**config.mk**
```make
export PLATFORM = asap7
export DESIGN_NAME = keccak_absorb_buffer
export DESIGN_NICKNAME = d
export VERILOG_FILES = /design/src/rtl/keccak_pkg.sv /design/src/rtl/keccak_byte_mask.sv /design/src/rtl/keccak_absorb_buffer.sv
export SDC_FILE = /design/constraint.sdc
export NUM_CORES = 1
export LEC_CHECK = 0
export ABC_AREA = 1
export BUFFER_PORTS_ARGS = -buffer_cell BUFx4_ASAP7_75t_R
export CAP_MARGIN = 40
export CORE_MARGIN = 1.2
export CORE_UTILIZATION = 55
export CORNER = TC
export CTS_BUF_LIST = BUFx2_ASAP7_75t_R
export DETAILED_ROUTE_END_ITERATION = 12
export GPL_TIMING_DRIVEN = 0
export PLACE_DENSITY = 0.9
export REMOVE_ABC_BUFFERS = 1
export SYNTH_ARGS = -nofsm -noshare
export SYNTH_HDL_FRONTEND = slang
export SYNTH_SLANG_ARGS = --single-unit
```
**constraint.sdc**
```tcl
# times in ps, capacitances in fF
create_clock -name clk -period 350 [get_ports clk]
set_input_delay 0 -clock clk [delete_from_list [all_inputs] [get_ports clk]]
set_output_delay 0 -clock clk [all_outputs]
set_load 0.5 [all_outputs]
```
**src/rtl/keccak_pkg.sv**
```systemverilog
// Shared Keccak rate-block constants, absorb-buffer FSM states and a lane byte-swap helper.
package keccak_pkg;

  localparam int unsigned LANE_W     = 64;
  localparam int unsigned LANE_BYTES = 8;
  localparam int unsigned RATE_BITS  = 1088;
  localparam int unsigned RATE_LANES = 17;
  localparam int unsigned RATE_BYTES = 136;
  localparam int unsigned IDX_W      = 5;

  typedef enum logic [1:0] {
    StFill,
    StHold,
    StPad
  } blk_state_e;

  // Reverse byte order of one lane; byte 0 becomes byte 7.
  function automatic logic [LANE_W-1:0] bswap_lane(input logic [LANE_W-1:0] w);
    logic [LANE_W-1:0] r;
    for (int i = 0; i < int'(LANE_BYTES); i++) begin
      r[8*i +: 8] = w[8*(int'(LANE_BYTES)-1-i) +: 8];
    end
    return r;
  endfunction

endpackage

```
**src/rtl/keccak_byte_mask.sv**
```systemverilog
// Byte-valid mask for one 64-bit lane. Non-last words are fully valid; on a last word only
// the lower s_bytes bytes are kept. Counts above 8 saturate to a full lane.
module keccak_byte_mask
  import keccak_pkg::*;
(
  input  logic [3:0]        s_bytes,
  input  logic              s_last,
  output logic [LANE_W-1:0] mask
);

  logic [3:0] nb;

  // Effective byte count, then one 0xFF per valid byte.
  always_comb begin
    nb   = (!s_last || (s_bytes > 4'd8)) ? 4'd8 : s_bytes;
    mask = '0;
    for (int i = 0; i < int'(LANE_BYTES); i++) begin
      if (4'(i) < nb) begin
        mask[8*i +: 8] = 8'hFF;
      end
    end
  end

endmodule

```
**src/rtl/keccak_absorb_buffer.sv**
```systemverilog
// Packs a 64-bit word stream into 1088-bit rate blocks with byte count and last flag, and
// appends an empty padding block when a message ends exactly on a rate boundary.
// Optional build macro: BLKBUF_BSWAP_EN byte-reverses each input word before masking.
module keccak_absorb_buffer
  import keccak_pkg::*;
(
  input  logic                 clk,
  input  logic                 rst_n,
  input  logic                 s_valid,
  output logic                 s_ready,
  input  logic [LANE_W-1:0]    s_data,
  input  logic                 s_last,
  input  logic [3:0]           s_bytes,
  output logic                 blk_valid,
  input  logic                 blk_ready,
  output logic [RATE_BITS-1:0] blk_data,
  output logic [7:0]           blk_nbytes,
  output logic                 blk_last,
  output logic                 busy
);

  blk_state_e           state_q, state_d;
  logic [IDX_W-1:0]     idx_q, idx_d;
  logic [RATE_BITS-1:0] data_q, data_d;
  logic [7:0]           nbytes_q, nbytes_d;
  logic                 last_q, last_d;
  logic                 exact_q, exact_d;
  logic                 busy_q, busy_d;

  logic [LANE_W-1:0]    mask;
  logic [LANE_W-1:0]    lane_in;
  logic [3:0]           bytes_eff;
  logic                 accept;
  logic                 at_end;
  logic                 blk_done;

  keccak_byte_mask u_byte_mask (
    .s_bytes (s_bytes),
    .s_last  (s_last),
    .mask    (mask)
  );

`ifdef BLKBUF_BSWAP_EN
  assign lane_in = bswap_lane(s_data);
`else
  assign lane_in = s_data;
`endif

  assign accept    = s_valid && s_ready;
  assign at_end    = (idx_q == IDX_W'(RATE_LANES - 1));
  assign bytes_eff = (!s_last || (s_bytes > 4'd8)) ? 4'd8 : s_bytes;
  assign blk_done  = accept && (at_end || s_last);

  // State and datapath registers.
  always_ff @(posedge clk or negedge rst_n) begin
    if (!rst_n) begin
      state_q  <= StFill;
      idx_q    <= '0;
      data_q   <= '0;
      nbytes_q <= '0;
      last_q   <= 1'b0;
      exact_q  <= 1'b0;
      busy_q   <= 1'b0;
    end else begin
      state_q  <= state_d;
      idx_q    <= idx_d;
      data_q   <= data_d;
      nbytes_q <= nbytes_d;
      last_q   <= last_d;
      exact_q  <= exact_d;
      busy_q   <= busy_d;
    end
  end

  // Next FSM state.
  always_comb begin
    state_d = state_q;
    unique case (state_q)
      StFill: if (blk_done) state_d = StHold;
      StHold: if (blk_ready) state_d = exact_q ? StPad : StFill;
      StPad:  if (blk_ready) state_d = StFill;
      default: state_d = StFill;
    endcase
  end

  // Lane fill, block fields and busy tracking.
  always_comb begin
    idx_d    = idx_q;
    data_d   = data_q;
    nbytes_d = nbytes_q;
    last_d   = last_q;
    exact_d  = exact_q;
    busy_d   = busy_q;
    unique case (state_q)
      StFill: begin
        if (accept) begin
          data_d[LANE_W*int'(idx_q) +: LANE_W] = lane_in & mask;
          busy_d = 1'b1;
          if (at_end || s_last) begin
            idx_d    = '0;
            nbytes_d = {idx_q, 3'b000} + {4'b0000, bytes_eff};
            // A message ending on the rate boundary still needs a padding block after this one.
            exact_d  = s_last && at_end && (bytes_eff == 4'd8);
            last_d   = s_last && !(at_end && (bytes_eff == 4'd8));
          end else begin
            idx_d = idx_q + 1'b1;
          end
        end
      end
      StHold: begin
        if (blk_ready) begin
          data_d   = '0;
          nbytes_d = '0;
          last_d   = exact_q;
          exact_d  = 1'b0;
          busy_d   = !last_q;
        end
      end
      StPad: begin
        if (blk_ready) begin
          nbytes_d = '0;
          last_d   = 1'b0;
          busy_d   = 1'b0;
        end
      end
      default: ;
    endcase
  end

  // Handshake outputs decoded from state.
  always_comb begin
    s_ready   = (state_q == StFill);
    blk_valid = (state_q != StFill);
  end

  assign blk_data   = data_q;
  assign blk_nbytes = nbytes_q;
  assign blk_last   = last_q;
  assign busy       = busy_q;

endmodule

```
=== After elaboration in Yosys (flattened, before gate mapping) ===
Cells that the tools add are included.
Widths: inputs -> output; s select.

* $add $sub $neg: 3
* Equality and inequality tests: 10
* Bitwise logic cells: 1
* Reduce and logical (&&, ||, !) cells: 24
* $mul: 0
* Mux-type cells: 34
* Shift operators: 2
* Magnitude comparators: 9
* Divide/modulo/power cells: 0

{| class="wikitable"
|+ Operators by type and width
! operator !! number
|-
| $mux 1088 || 2
|-
| $pmux 1088 s2 || 1
|-
| $bwmux 1088 || 1
|-
| $shift 64x34->1088 const A || 1
|-
| $shiftx 64x34->1088 || 1
|-
| $mux 8 || 11
|-
| $and 64x64->64 || 1
|-
| $neg 11->34 || 1
|-
| $lt 3x4->1 const A || 4
|-
| $pmux 8 s2 || 1
|-
| $reduce_and 4->1 || 3
|-
| $add 8x4->8 || 1
|-
| $lt 1x4->1 const A || 2
|-
| $lt 2x4->1 const A || 2
|-
| $mux 1 || 8
|-
| $mux 2 || 4
|-
| $ne 2x1->1 const B || 4
|-
| $logic_and 1x1->1 || 6
|-
| $pmux 1 s3 || 2
|-
| $pmux 2 s3 || 1
|-
| $reduce_and 3->1 || 2
|-
| $reduce_bool 2->1 || 3
|-
| $add 5x1->5 const B || 1
|-
| $eq 5x5->1 const B || 1
|-
| 15 further kinds || 19
|}

* Memory bits (writable): 0
* Memories: 0
* Word-level logic and storage cells: 90
* Register bits: 1106
* ROM bits: 0
* Latch bits: 0
* Output and inout port bits: 1100
* Bits of input ports: 73

=== Longest topological paths before layout ===
Gate-level depths: netlist (run 1).

* Word-level depth: 10
* Mapped depth: 11
* Depth with buffers taken out: 8

=== Cells and area by module ===
A second synthesis (run 1) with hierarchy kept.

* Cell total of the unflattened synthesis: 5126
* Area total of the unflattened synthesis: 763.963 µm²

{| class="wikitable"
|+ Modules (own cells, without submodules)
! module !! instances !! sequential area each (µm²) !! cells each !! area an instance (µm²)
|-
| keccak_absorb_buffer || 1 || 419.262 || 5054 || 758.422
|-
| keccak_byte_mask || 1 || 0.000 || 72 || 5.540
|}

=== Worst setup path before layout (run 1) ===
No wires, ideal clock.

* Path type: reg-to-reg
* Start: register idx_q[1]
* End: register data_q[521], in the netlist blk_data[521]
* Slack: 23.5 ps
* Data arrival time: 299.7 ps
* Buffers on the path: 2
* Setup time: 26.8 ps
* Cell stages (with the launch flop): 10
* Clock period less this slack: 326.5 ps
* Required time: 323.2 ps
* Path through: DFFASRHQNx1 NAND2x1 NOR2x1 NAND2x1 NOR2x1 BUFx6f BUFx4f NOR2x1 INVx1 OAI22x1

* Longest elaborated chain between the ends: 5
* Elaborated cells between the ends (all ways): 6
* Those cells by class: add/sub (1); shift (2); mux (3)

{| class="wikitable"
|+ RTL lines
! what !! RTL line !! RTL
|-
| from (decl) || keccak_absorb_buffer.sv:23 || <nowiki>logic [IDX_W-1:0] idx_q, idx_d;</nowiki>
|-
| from (signal assigned) || keccak_absorb_buffer.sv:66 || <nowiki>idx_q <= idx_d;</nowiki>
|-
| $neg 11->34 * || keccak_absorb_buffer.sv:97 || <nowiki>data_d[LANE_W*int'(idx_q) +: LANE_W] = lane_in & mask;</nowiki>
|-
| $shiftx 64x34->1088 / $shift 64x34->1088 (equally long branches) || keccak_absorb_buffer.sv:97 ||
|-
| $bwmux 1088 * || keccak_absorb_buffer.sv:97 ||
|-
| $mux 1088 * || keccak_absorb_buffer.sv:96 || <nowiki>if (accept) begin</nowiki>
|-
| $pmux 1088 s2 * || keccak_absorb_buffer.sv:94 || <nowiki>unique case (state_q)</nowiki>
|-
| to (signal assigned) || keccak_absorb_buffer.sv:67 || <nowiki>data_q <= data_d;</nowiki>
|-
| to (decl) || keccak_absorb_buffer.sv:24 || <nowiki>logic [RATE_BITS-1:0] data_q, data_d;</nowiki>
|}

Mark *: on every way between the ends. The rest lies on a longest branch, timed or not. The select of a mux whose other input is x is not followed.
A chain may end at the register's enable or synchronous reset.

==> results of run 1 <==
[metal layers]
layer | vias up | wire [um]
M3 | 15780 | 18390
M5 | 360 | 5333
M6 | 116 | 422
M4 | 4336 | 9980
M1 | 20890 | -
M2 | 38880 | 7438
M7 | - | 335
[final cells by class]
| type | count | area, sq um |
|---|---|---|
| Multi-Input combinational cell | 2116 | 280.5 |
| Clock inverter | 50 | 3.514 |
| Timing Repair inverter | 1 | 0.08748 |
| Tie cell | 1106 | 48.38 |
| Clock buffer | 254 | 18.52 |
| Sequential cell | 1106 | 419.3 |
| Timing Repair Buffer | 2523 | 294.0 |
| Inverter | 1283 | 58.17 |
| Fill cell | 2939 | 245.8 |
| Tap cell | 343 | 10.00 |
[worst min-delay path by stage]
stage	startpoint	to	slack, ps	cells past startpoint
global placement	s_bytes[3]	blk_last	44	4
finish	s_data[55]	blk_data[119]	14	9
global route	s_data[4]	blk_data[900]	2	10
CTS	s_data[62]	blk_data[1086]	0.3	10
floorplan	rst_n	blk_data[0]	-21	0
detailed placement	rst_n	blk_data[919]	7	1
[metrics by stage]
stage | hold slack [ps] | setup slack, ps | std cells
after floorplan | -21.16 | -1929 | 5610
after global placement | 43.51 | -2565 | 7125
after detailed placement | 7.007 | -239.5 | 7397
after CTS | 0.2907 | -27.15 | 8520
after global routing | 1.639 | -42.99 | 8782
final | 13.50 | -88.63 | 8782
[critical path: stages]
cell	delay, ps
BUFx2	15
BUFx12	21
BUFx8	21
BUFx8	21
BUFx8	21
BUFx8	21
BUFx8	22
BUFx2	19
BUFx2	24
BUFx24	35
BUFx24	73
BUFx24	62
[what timing repair did]
item                       4_1_cts  5_1_grt
hold endpoints to repair      1663      106
hold buffers                   589       19
setup endpoints to repair     1103     1358
setup buffers                  207      226
gates cloned                    38       49
pin swaps                       95       78
[cells by family after synthesis]
logic type | synth area share
buf+inv | 0.1106
compound gates | 0.1900
flops | 0.5466
simple gates | 0.1523
xor+xnor | 0.0004182
other cells | 0.00005702
[cells in the final DEF, fill, tap and decap left out, types with 23 or more instances in the layout]
| cell type | netlist | layout |
|---|---|---|
| AO21x1 | 68 | 67 |
| NAND2x1 | 276 | 264 |
| BUFx4 | 0 | 1175 |
| OAI22x1 | 383 | 383 |
| NOR2x2 | 20 | 65 |
| AND3x1 | 24 | 23 |
| DFFASRHQNx1 | 1106 | 1106 |
| NAND3x1 | 442 | 345 |
| OAI21x1 | 682 | 682 |
| INVx1 | 1196 | 1172 |
| NOR2x1 | 132 | 87 |
| BUFx16f | 0 | 52 |
| BUFx3 | 36 | 262 |
| BUFx2 | 243 | 851 |
| NAND3x2 | 0 | 97 |
| INVx2 | 86 | 135 |
| BUFx4f | 8 | 23 |
| TIEHIx1 | 1 | 1106 |
| BUFx12f | 1 | 177 |
| BUFx6f | 37 | 154 |
| BUFx10 | 0 | 54 |
| AOI21x1 | 26 | 26 |
[registers in the layout (all words and copies together) (netlist names)]
register,count
blk_last,1
blk_data,1088
busy,1
idx_q,5
exact_q,1
blk_nbytes,8
state_q,2
[where the power goes]
group | switching [uW] | internal, uW
Sequential | 612 | 3290
Combinational | 3880 | 3040
Clock | 1640 | 764
==> flow_summary.ini, run 1 <==
[pwr]
peakVddDrop_mv = 6.420
cellPowerDensity_nw_per_um2 = 11670
p_leak_uw = 1.063
power_uw = 13220

[critical_path]
cp-endpoint = blk_data[577]
reg2reg_from = state_q[1]
r2r_cells = 11
cp-end-kind = asynchronous set/reset pin
crit_type = in2async
cp_max_fo = 132
reg2reg_to = blk_data[547]
cp-start-kind = input pin
required_ps = 540
worstPathArrival_ps = 629
r2r_slack_ps = -54
crit_start = rst_n

[global_routing]
grtUsagem2 = 0.4583
gr-total-overflow = 0
grt_pass1_vias = 64100
busiest_layer = M3
grt_pass1_wl_um = 48620
track_usage = 0.2662
m4_usage = 0.1808
grt_max_degree = 133
grtUsagem3 = 0.5122

[clock_tree]
insertion_delay_ps = 175
cts_root_buf = BUFx2
cts_tree = built
path_clk_slew_ps = 31
cts_buffers = 186
clkSinkCount = 1106
clk_path_buf_depth = 3
htreeDepth = 4

[final_layout]
drive_above_1_share = 0.3722
fin_util = 0.8216
design_area_sq_um = 1132
num_antenna_cells = 0
nNetsFinal = 8396
area_delta_synth_final_pct = 47.63

[sta]
hold_viol = 0
relSlewSlack = -0.2149
max_freq_mhz = 2280
setup_viol = 1222
drv_slew = 67
rsz0062_at_grt = true
fin_worst_skew_ps = 22.43
tns_ps = -32761
worst_pin_slew_ps = 388.8
finalCritPeriodShare = 1.253
timing.final.ws_setup_ps = -88.63
period_minus_slack_ps = 438.6

[status]
status = finished, violations left
violations = slew limit, setup timing

[logic_synthesis]
synth_top_cell_area_share = 0.5466
netlist_top_cells_area = DFFASRHQNx1 55%, OAI21x1 10%, NAND3x1 9.2%
yosys_warnings = 1
ys_ff_latch = 1106
synthTopCellsByCount = 1196 x INVx1, 1106 x DFFASRHQNx1, 682 x OAI21x1
ys_seq_area_frac = 0.5466
synth.avg_cell_area_sq_um = 0.1588
synth.largest_area_cell = DFFASRHQNx1
yosys_most_used_dff = DFFASRHQNx1
yosysMostFrequentCell = INVx1
syn_inst = 4830
synth_area_sq_um = 767.0
ys_async_sr_fraction = 1.000
synth_cell_type_count = 34

[die]
core-area_sq_um = 1378
pin_count = 1173
die_h_um = 39.74
num_rows = 137
initial_utilization = 0.5565
die_area_sq_um = 1580
die_width_um = 39.74

[place]
gp_congestion = 0.6140
place_area_sq_um = 976.2
io_buffers = 1172
place_hpwl_um = 21670

[flow_run]
max-cap-violations = 0

[routing]
antenna_left = 0
drt_first_pass_iters = 8
vias = 80350
wire_per_inst_um = 4.772
drc_errors = 0
wl_um = 41900
drt_iter0_drc = 3115
via_per_inst = 9.150

[hold_path]
min_path_type = in2reg
No activity file was read; power rests on OpenSTA's default activity.
==> inputs of run 2 (changes only) <==
--- a/config.mk
+++ b/config.mk
@@ -8,11 +8,11 @@
 export ABC_AREA = 1
 export BUFFER_PORTS_ARGS = -buffer_cell BUFx4_ASAP7_75t_R
 export CAP_MARGIN = 40
-export CORE_MARGIN = 1.2
-export CORE_UTILIZATION = 55
+export CORE_AREA = 1.2 1.2 38.8 39
 export CORNER = TC
 export CTS_BUF_LIST = BUFx2_ASAP7_75t_R
 export DETAILED_ROUTE_END_ITERATION = 12
+export DIE_AREA = 0 0 40 40.2
 export GPL_TIMING_DRIVEN = 0
 export PLACE_DENSITY = 0.9
 export REMOVE_ABC_BUFFERS = 1
==> flow_summary.ini, run 2 (synthesis results as in run 1) <==
[hold_path]
min_path_type = in2reg
hold_path.startpoint = s_data[10]
whs_endpoint = blk_data[906]
hold_path_depth = 8

[critical_path]
cp-end-kind = flop
cp-start-kind = input pin
r2r_slack_ps = -38
worstPathArrival_ps = 531
cpMostUsedCell = BUFx2
cpPeakStageDelay_ps = 48
crit_type = in2reg
r2r_cells = 11
crit_chain = BUFx4 > BUFx2 > BUFx2 > BUFx2 > BUFx2 > BUFx2 > BUFx2 > INVx2 > NOR2x1 > BUFx10 > NAND2x2 > BUFx6f > BUFx6f > NAND2x1 > BUFx2 > NOR2x2 > INVx2 > OAI22x1
required_ps = 488
reg2reg_from = state_q[0]
cp_max_fo = 12
reg2reg_to = blk_data[389]
slowest_stage = BUFx10

[routing]
route.m3.wl_um = 18300
via_per_inst = 8.937
drc_errors = 0
routed-wl-m4_um = 9336
vias = 78500
drt_iter0_drc = 2812
antenna_left = 0
wl_um = 40560
wire_per_inst_um = 4.618
drt_first_pass_iters = 7
routedLengthm2_um = 7475

[sta]
hold_viol = 0
drv_slew = 10
worst_pin_slew_ps = 323.2
finalCritPeriodShare = 1.125
max_freq_mhz = 2540
fin_worst_skew_ps = 23.02
timing.final.ws_setup_ps = -43.64
rsz0062_at_grt = true
relSlewSlack = -0.01000
period_minus_slack_ps = 393.6
setup_viol = 1093

[final_layout]
num_antenna_cells = 0
regArea_sq_um = 419.3
drive_above_1_share = 0.3697
largest_register_ffs = 1088
fin_util = 0.8014
nNetsFinal = 8393
layout_common_cells = 1177 x INVx1, 1170 x BUFx4, 1106 x DFFASRHQNx1, 1106 x TIEHIx1, 851 x BUFx2
area_delta_synth_final_pct = 47.16
multi_input_area_sq_um = 276.1
final_common_cell = INVx1
fillers = 3333

[place]
gp_congestion = 0.6065
place_hpwl_um = 21880
io_buffers = 1172
dp_slack_ps = -244.1

[die]
num_rows = 139
die_h_um = 40.20
die_width_um = 40
pin_count = 1173
die_area_sq_um = 1608
initial_utilization = 0.5446
core-area_sq_um = 1409

[clock_tree]
clk_path_buf_depth = 3
htreeDepth = 4
clkSinkCount = 1106
cts_tree = built
cts_buffers = 188
path_clk_slew_ps = 27
cts_root_buf = BUFx2
insertion_delay_ps = 173

[global_routing]
grt_pass1_vias = 63070
grt_max_degree = 145
grt_pass1_wl_um = 47220
track_usage = 0.2520
gr-total-overflow = 0

[pwr]
peakVddDrop_mv = 6.376
cellPowerDensity_nw_per_um2 = 11630
p_leak_uw = 1.067
power_uw = 13130

[status]
violations = slew limit, setup timing
status = finished, violations left

[flow_run]
max-cap-violations = 0
==> run 2: changes by cell type in the layout (fill, tap and decap cells not counted), moves of 9 or more <==
cell,change
NAND3x1,+46
NAND2x2,+31
NAND3x2,-46
NAND2x1,-31
BUFx3,+9
BUFx12f,-13
==> run 2: report_power, final <==
group / internal, uW / switching [uW]
clock network: 776 / 1620
logic: 3030 / 3820
registers: 3290 / 596
==> run 2: area by class of cell <==
cell class,instances,area share
Inverter,1283,0.05150
Tap cell,348,0.008990
Timing Repair Buffer,2518,0.2605
Clock buffer,260,0.01679
Clock inverter,45,0.003190
Multi-Input combinational cell,2115,0.2446
Timing Repair inverter,2,0.0001033
Sequential cell,1106,0.3714
Tie cell,1106,0.04286
==> run 2: what timing repair did <==
action                                   CTS  global route
pin swaps                                 62            90
endpoints found under the setup margin  1104          1189
hold endpoints to repair                1612            40
setup buffers                            196           226
cloned                                    38            63
hold buffers                             573            22
gates resized for setup                  294           327
==> run 2: through the flow <==
step,instance area (sq um),cells,setup TNS [ps],hold WS (ps)
2_1_floorplan,787.9,5610,-1777700,-21.16
5_1_grt,1129,8783,-11148,-4.643
6_report,1129,8783,-16821,7.068
3_3_place_gp,917.7,7130,-2996250,42.83
4_1_cts,1083,8503,-673.7,0.2873
3_5_place_dp,978.3,7406,-170781,1.528
==> run 2: how the worst max path moves through the flow <==
stage / from / end / cells after the start
after floorplan: state_q[0] / idx_q[4] / 5
after global placement: state_q[0] / idx_q[4] / 5
after detailed placement: state_q[0] / blk_data[606] / 11
after CTS: state_q[1] / blk_data[606] / 12
after global routing: state_q[0] / blk_data[389] / 11
final: s_last / blk_data[970] / 18
==> run 2: per-layer routing <==
layer  global-route usage  part of all wire  vias to the layer above
M5                 0.1429              0.12                      273
M6              0.0009488            0.0065                       65
M2                 0.4405              0.18                    38670
M3                 0.5016              0.45                    14710
M4                 0.1661              0.23                     3852
M7               0.003029            0.0051                        -
M1                      -                 -                    20920
==> run 2: worst max-delay path, delay by kind of cell <==
family	cells	cell delay, ps
buf+inv	13	339
simple gates	4	142
compound gates	1	19
==> inputs of run 3 (changes only) <==
--- a/config.mk
+++ b/config.mk
@@ -15,6 +15,7 @@
 export DIE_AREA = 0 0 40 40.2
 export GPL_TIMING_DRIVEN = 0
 export PLACE_DENSITY = 0.9
+export RECOVER_POWER = 25
 export REMOVE_ABC_BUFFERS = 1
 export SYNTH_ARGS = -nofsm -noshare
 export SYNTH_HDL_FRONTEND = slang
==> flow_summary.ini, run 3 (synthesis results as in run 1) <==
[status]
status = finished, violations left
violations = slew limit, setup timing

[sta]
worst_pin_slew_ps = 431.0
setup_viol = 1233
drv_slew = 148
max_freq_mhz = 2524
rsz0062_at_grt = true
hold_viol = 0
timing.final.ws_setup_ps = -46.24
period_minus_slack_ps = 396.2
relSlewSlack = -0.3467
fin_worst_skew_ps = 23.63
finalCritPeriodShare = 1.132
tns_ps = -20646

[routing]
antenna_left = 0
wire_per_inst_um = 4.616
wl_um = 40540
drt_first_pass_iters = 7
drt_iter0_drc = 2933
vias = 78190
via_per_inst = 8.903
drc_errors = 0

[clock_tree]
cts_root_buf = BUFx2
htreeDepth = 4
cts_buffers = 188
path_clk_slew_ps = 28
clkSinkCount = 1106
insertion_delay_ps = 174
clk_path_buf_depth = 3
cts_tree = built

[die]
die_area_sq_um = 1608
num_rows = 139
die_h_um = 40.20
core-area_sq_um = 1409
pin_count = 1173
initial_utilization = 0.5446
die_width_um = 40

[critical_path]
crit_type = in2async
cp-end-kind = asynchronous set/reset pin
required_ps = 542
r2r_cells = 11
cp-start-kind = input pin
worstPathArrival_ps = 588
cp_max_fo = 106

[final_layout]
final_common_cell = INVx1
drive_above_1_share = 0.3697
nNetsFinal = 8393
regArea_sq_um = 419.3
multi_input_area_sq_um = 276.1
layout_common_cells = 1177 x INVx1, 1171 x BUFx4, 1106 x DFFASRHQNx1, 1106 x TIEHIx1, 858 x BUFx2
area_delta_synth_final_pct = 46.86
fillers = 3348
fin_util = 0.7998
largest_register_ffs = 1088
instances_no_fill = 8783
num_antenna_cells = 0

[global_routing]
m4_usage = 0.1661
grt_pass1_wl_um = 47220
grt_max_degree = 145
grt_pass1_vias = 63070
grtUsagem3 = 0.5016
busiest_layer = M3
track_usage = 0.2520
gr-total-overflow = 0
grtUsagem2 = 0.4405

[place]
io_buffers = 1172
gp_congestion = 0.6065
place_hpwl_um = 21880
dp_slack_ps = -244.1
placedCellCount = 7406

[pwr]
peakVddDrop_mv = 6.374
p_leak_uw = 1.063
cellPowerDensity_nw_per_um2 = 11640

[hold_path]
hold_path_depth = 8
min_path_type = in2reg

[flow_run]
max-cap-violations = 0
==> run 3: changes by cell type in the layout (fill, tap and decap cells not counted) <==
cell     change
BUFx24       -3
BUFx16f      -5
BUFx4        +1
BUFx2        +7
==> run 3: layer usage <==
| layer | vias up | routed length [um] |
|---|---|---|
| M1 | 20920 | - |
| M2 | 38590 | 7478 |
| M3 | 14540 | 18260 |
| M4 | 3826 | 9353 |
| M5 | 246 | 5008 |
| M6 | 69 | 226 |
| M7 | - | 207 |
==> run 3: what timing repair did <==
item / in CTS / in global routing
cloned: 38 / 63
setup endpoints to repair: 1104 / 1189
endpoints found under the hold margin: 1612 / 40
setup buffers: 196 / 226
pin swaps: 62 / 90
resized for setup: 294 / 327
hold buffers: 573 / 22
==> run 3: worst paths after layout <==
kind,slack (ps),from,endpoint
min in group asynchronous,27,rst_n,blk_data[41]
worst min register to register,55,blk_data[959],blk_data[959]
worst max register to register,-40,state_q[0],blk_data[389]
worst max-delay path,-46,rst_n,blk_data[677]
worst min-delay path,7,s_data[10],blk_data[906]
max in group clk,-45,s_last,blk_data[970]
==> run 3: report_power, final <==
group	switching [uW]	leakage, uW	internal, uW	total [uW]
logic	3810	0.884	3020	6830
registers	596	0.159	3290	3890
clock network	1620	0.0206	776	2400
==> run 3: final cells by class <==
cell class / instances / area share
Multi-Input combinational cell: 2115 / 0.2451
Timing Repair Buffer: 2518 / 0.2590
Tap cell: 348 / 0.009008
Clock buffer: 260 / 0.01683
Inverter: 1283 / 0.05160
Clock inverter: 45 / 0.003197
Tie cell: 1106 / 0.04295
Timing Repair inverter: 2 / 0.0001035
Sequential cell: 1106 / 0.3722
==> run 3: through the flow <==
stage | hold WS, ps | total power [uW] | cell area (sq um)
detailed placement | 1.528 | 8877 | 978.3
finish | 6.857 | 13120 | 1126
global route | -4.643 | 13110 | 1126
CTS | 0.2873 | 11720 | 1083
global placement | 42.83 | 6358 | 917.7
floorplan | -21.16 | 5946 | 787.9
==> run 3: worst max-delay path, cell delays in order <==
cell    delay [ps]
BUFx2           14
BUFx2           17
BUFx2           18
BUFx12          21
BUFx2           17
BUFx2           17
BUFx2           17
BUFx2           17
BUFx2           17
BUFx2           17
BUFx2           32
BUFx24          34
BUFx2           48
BUFx2           51
BUFx4           86
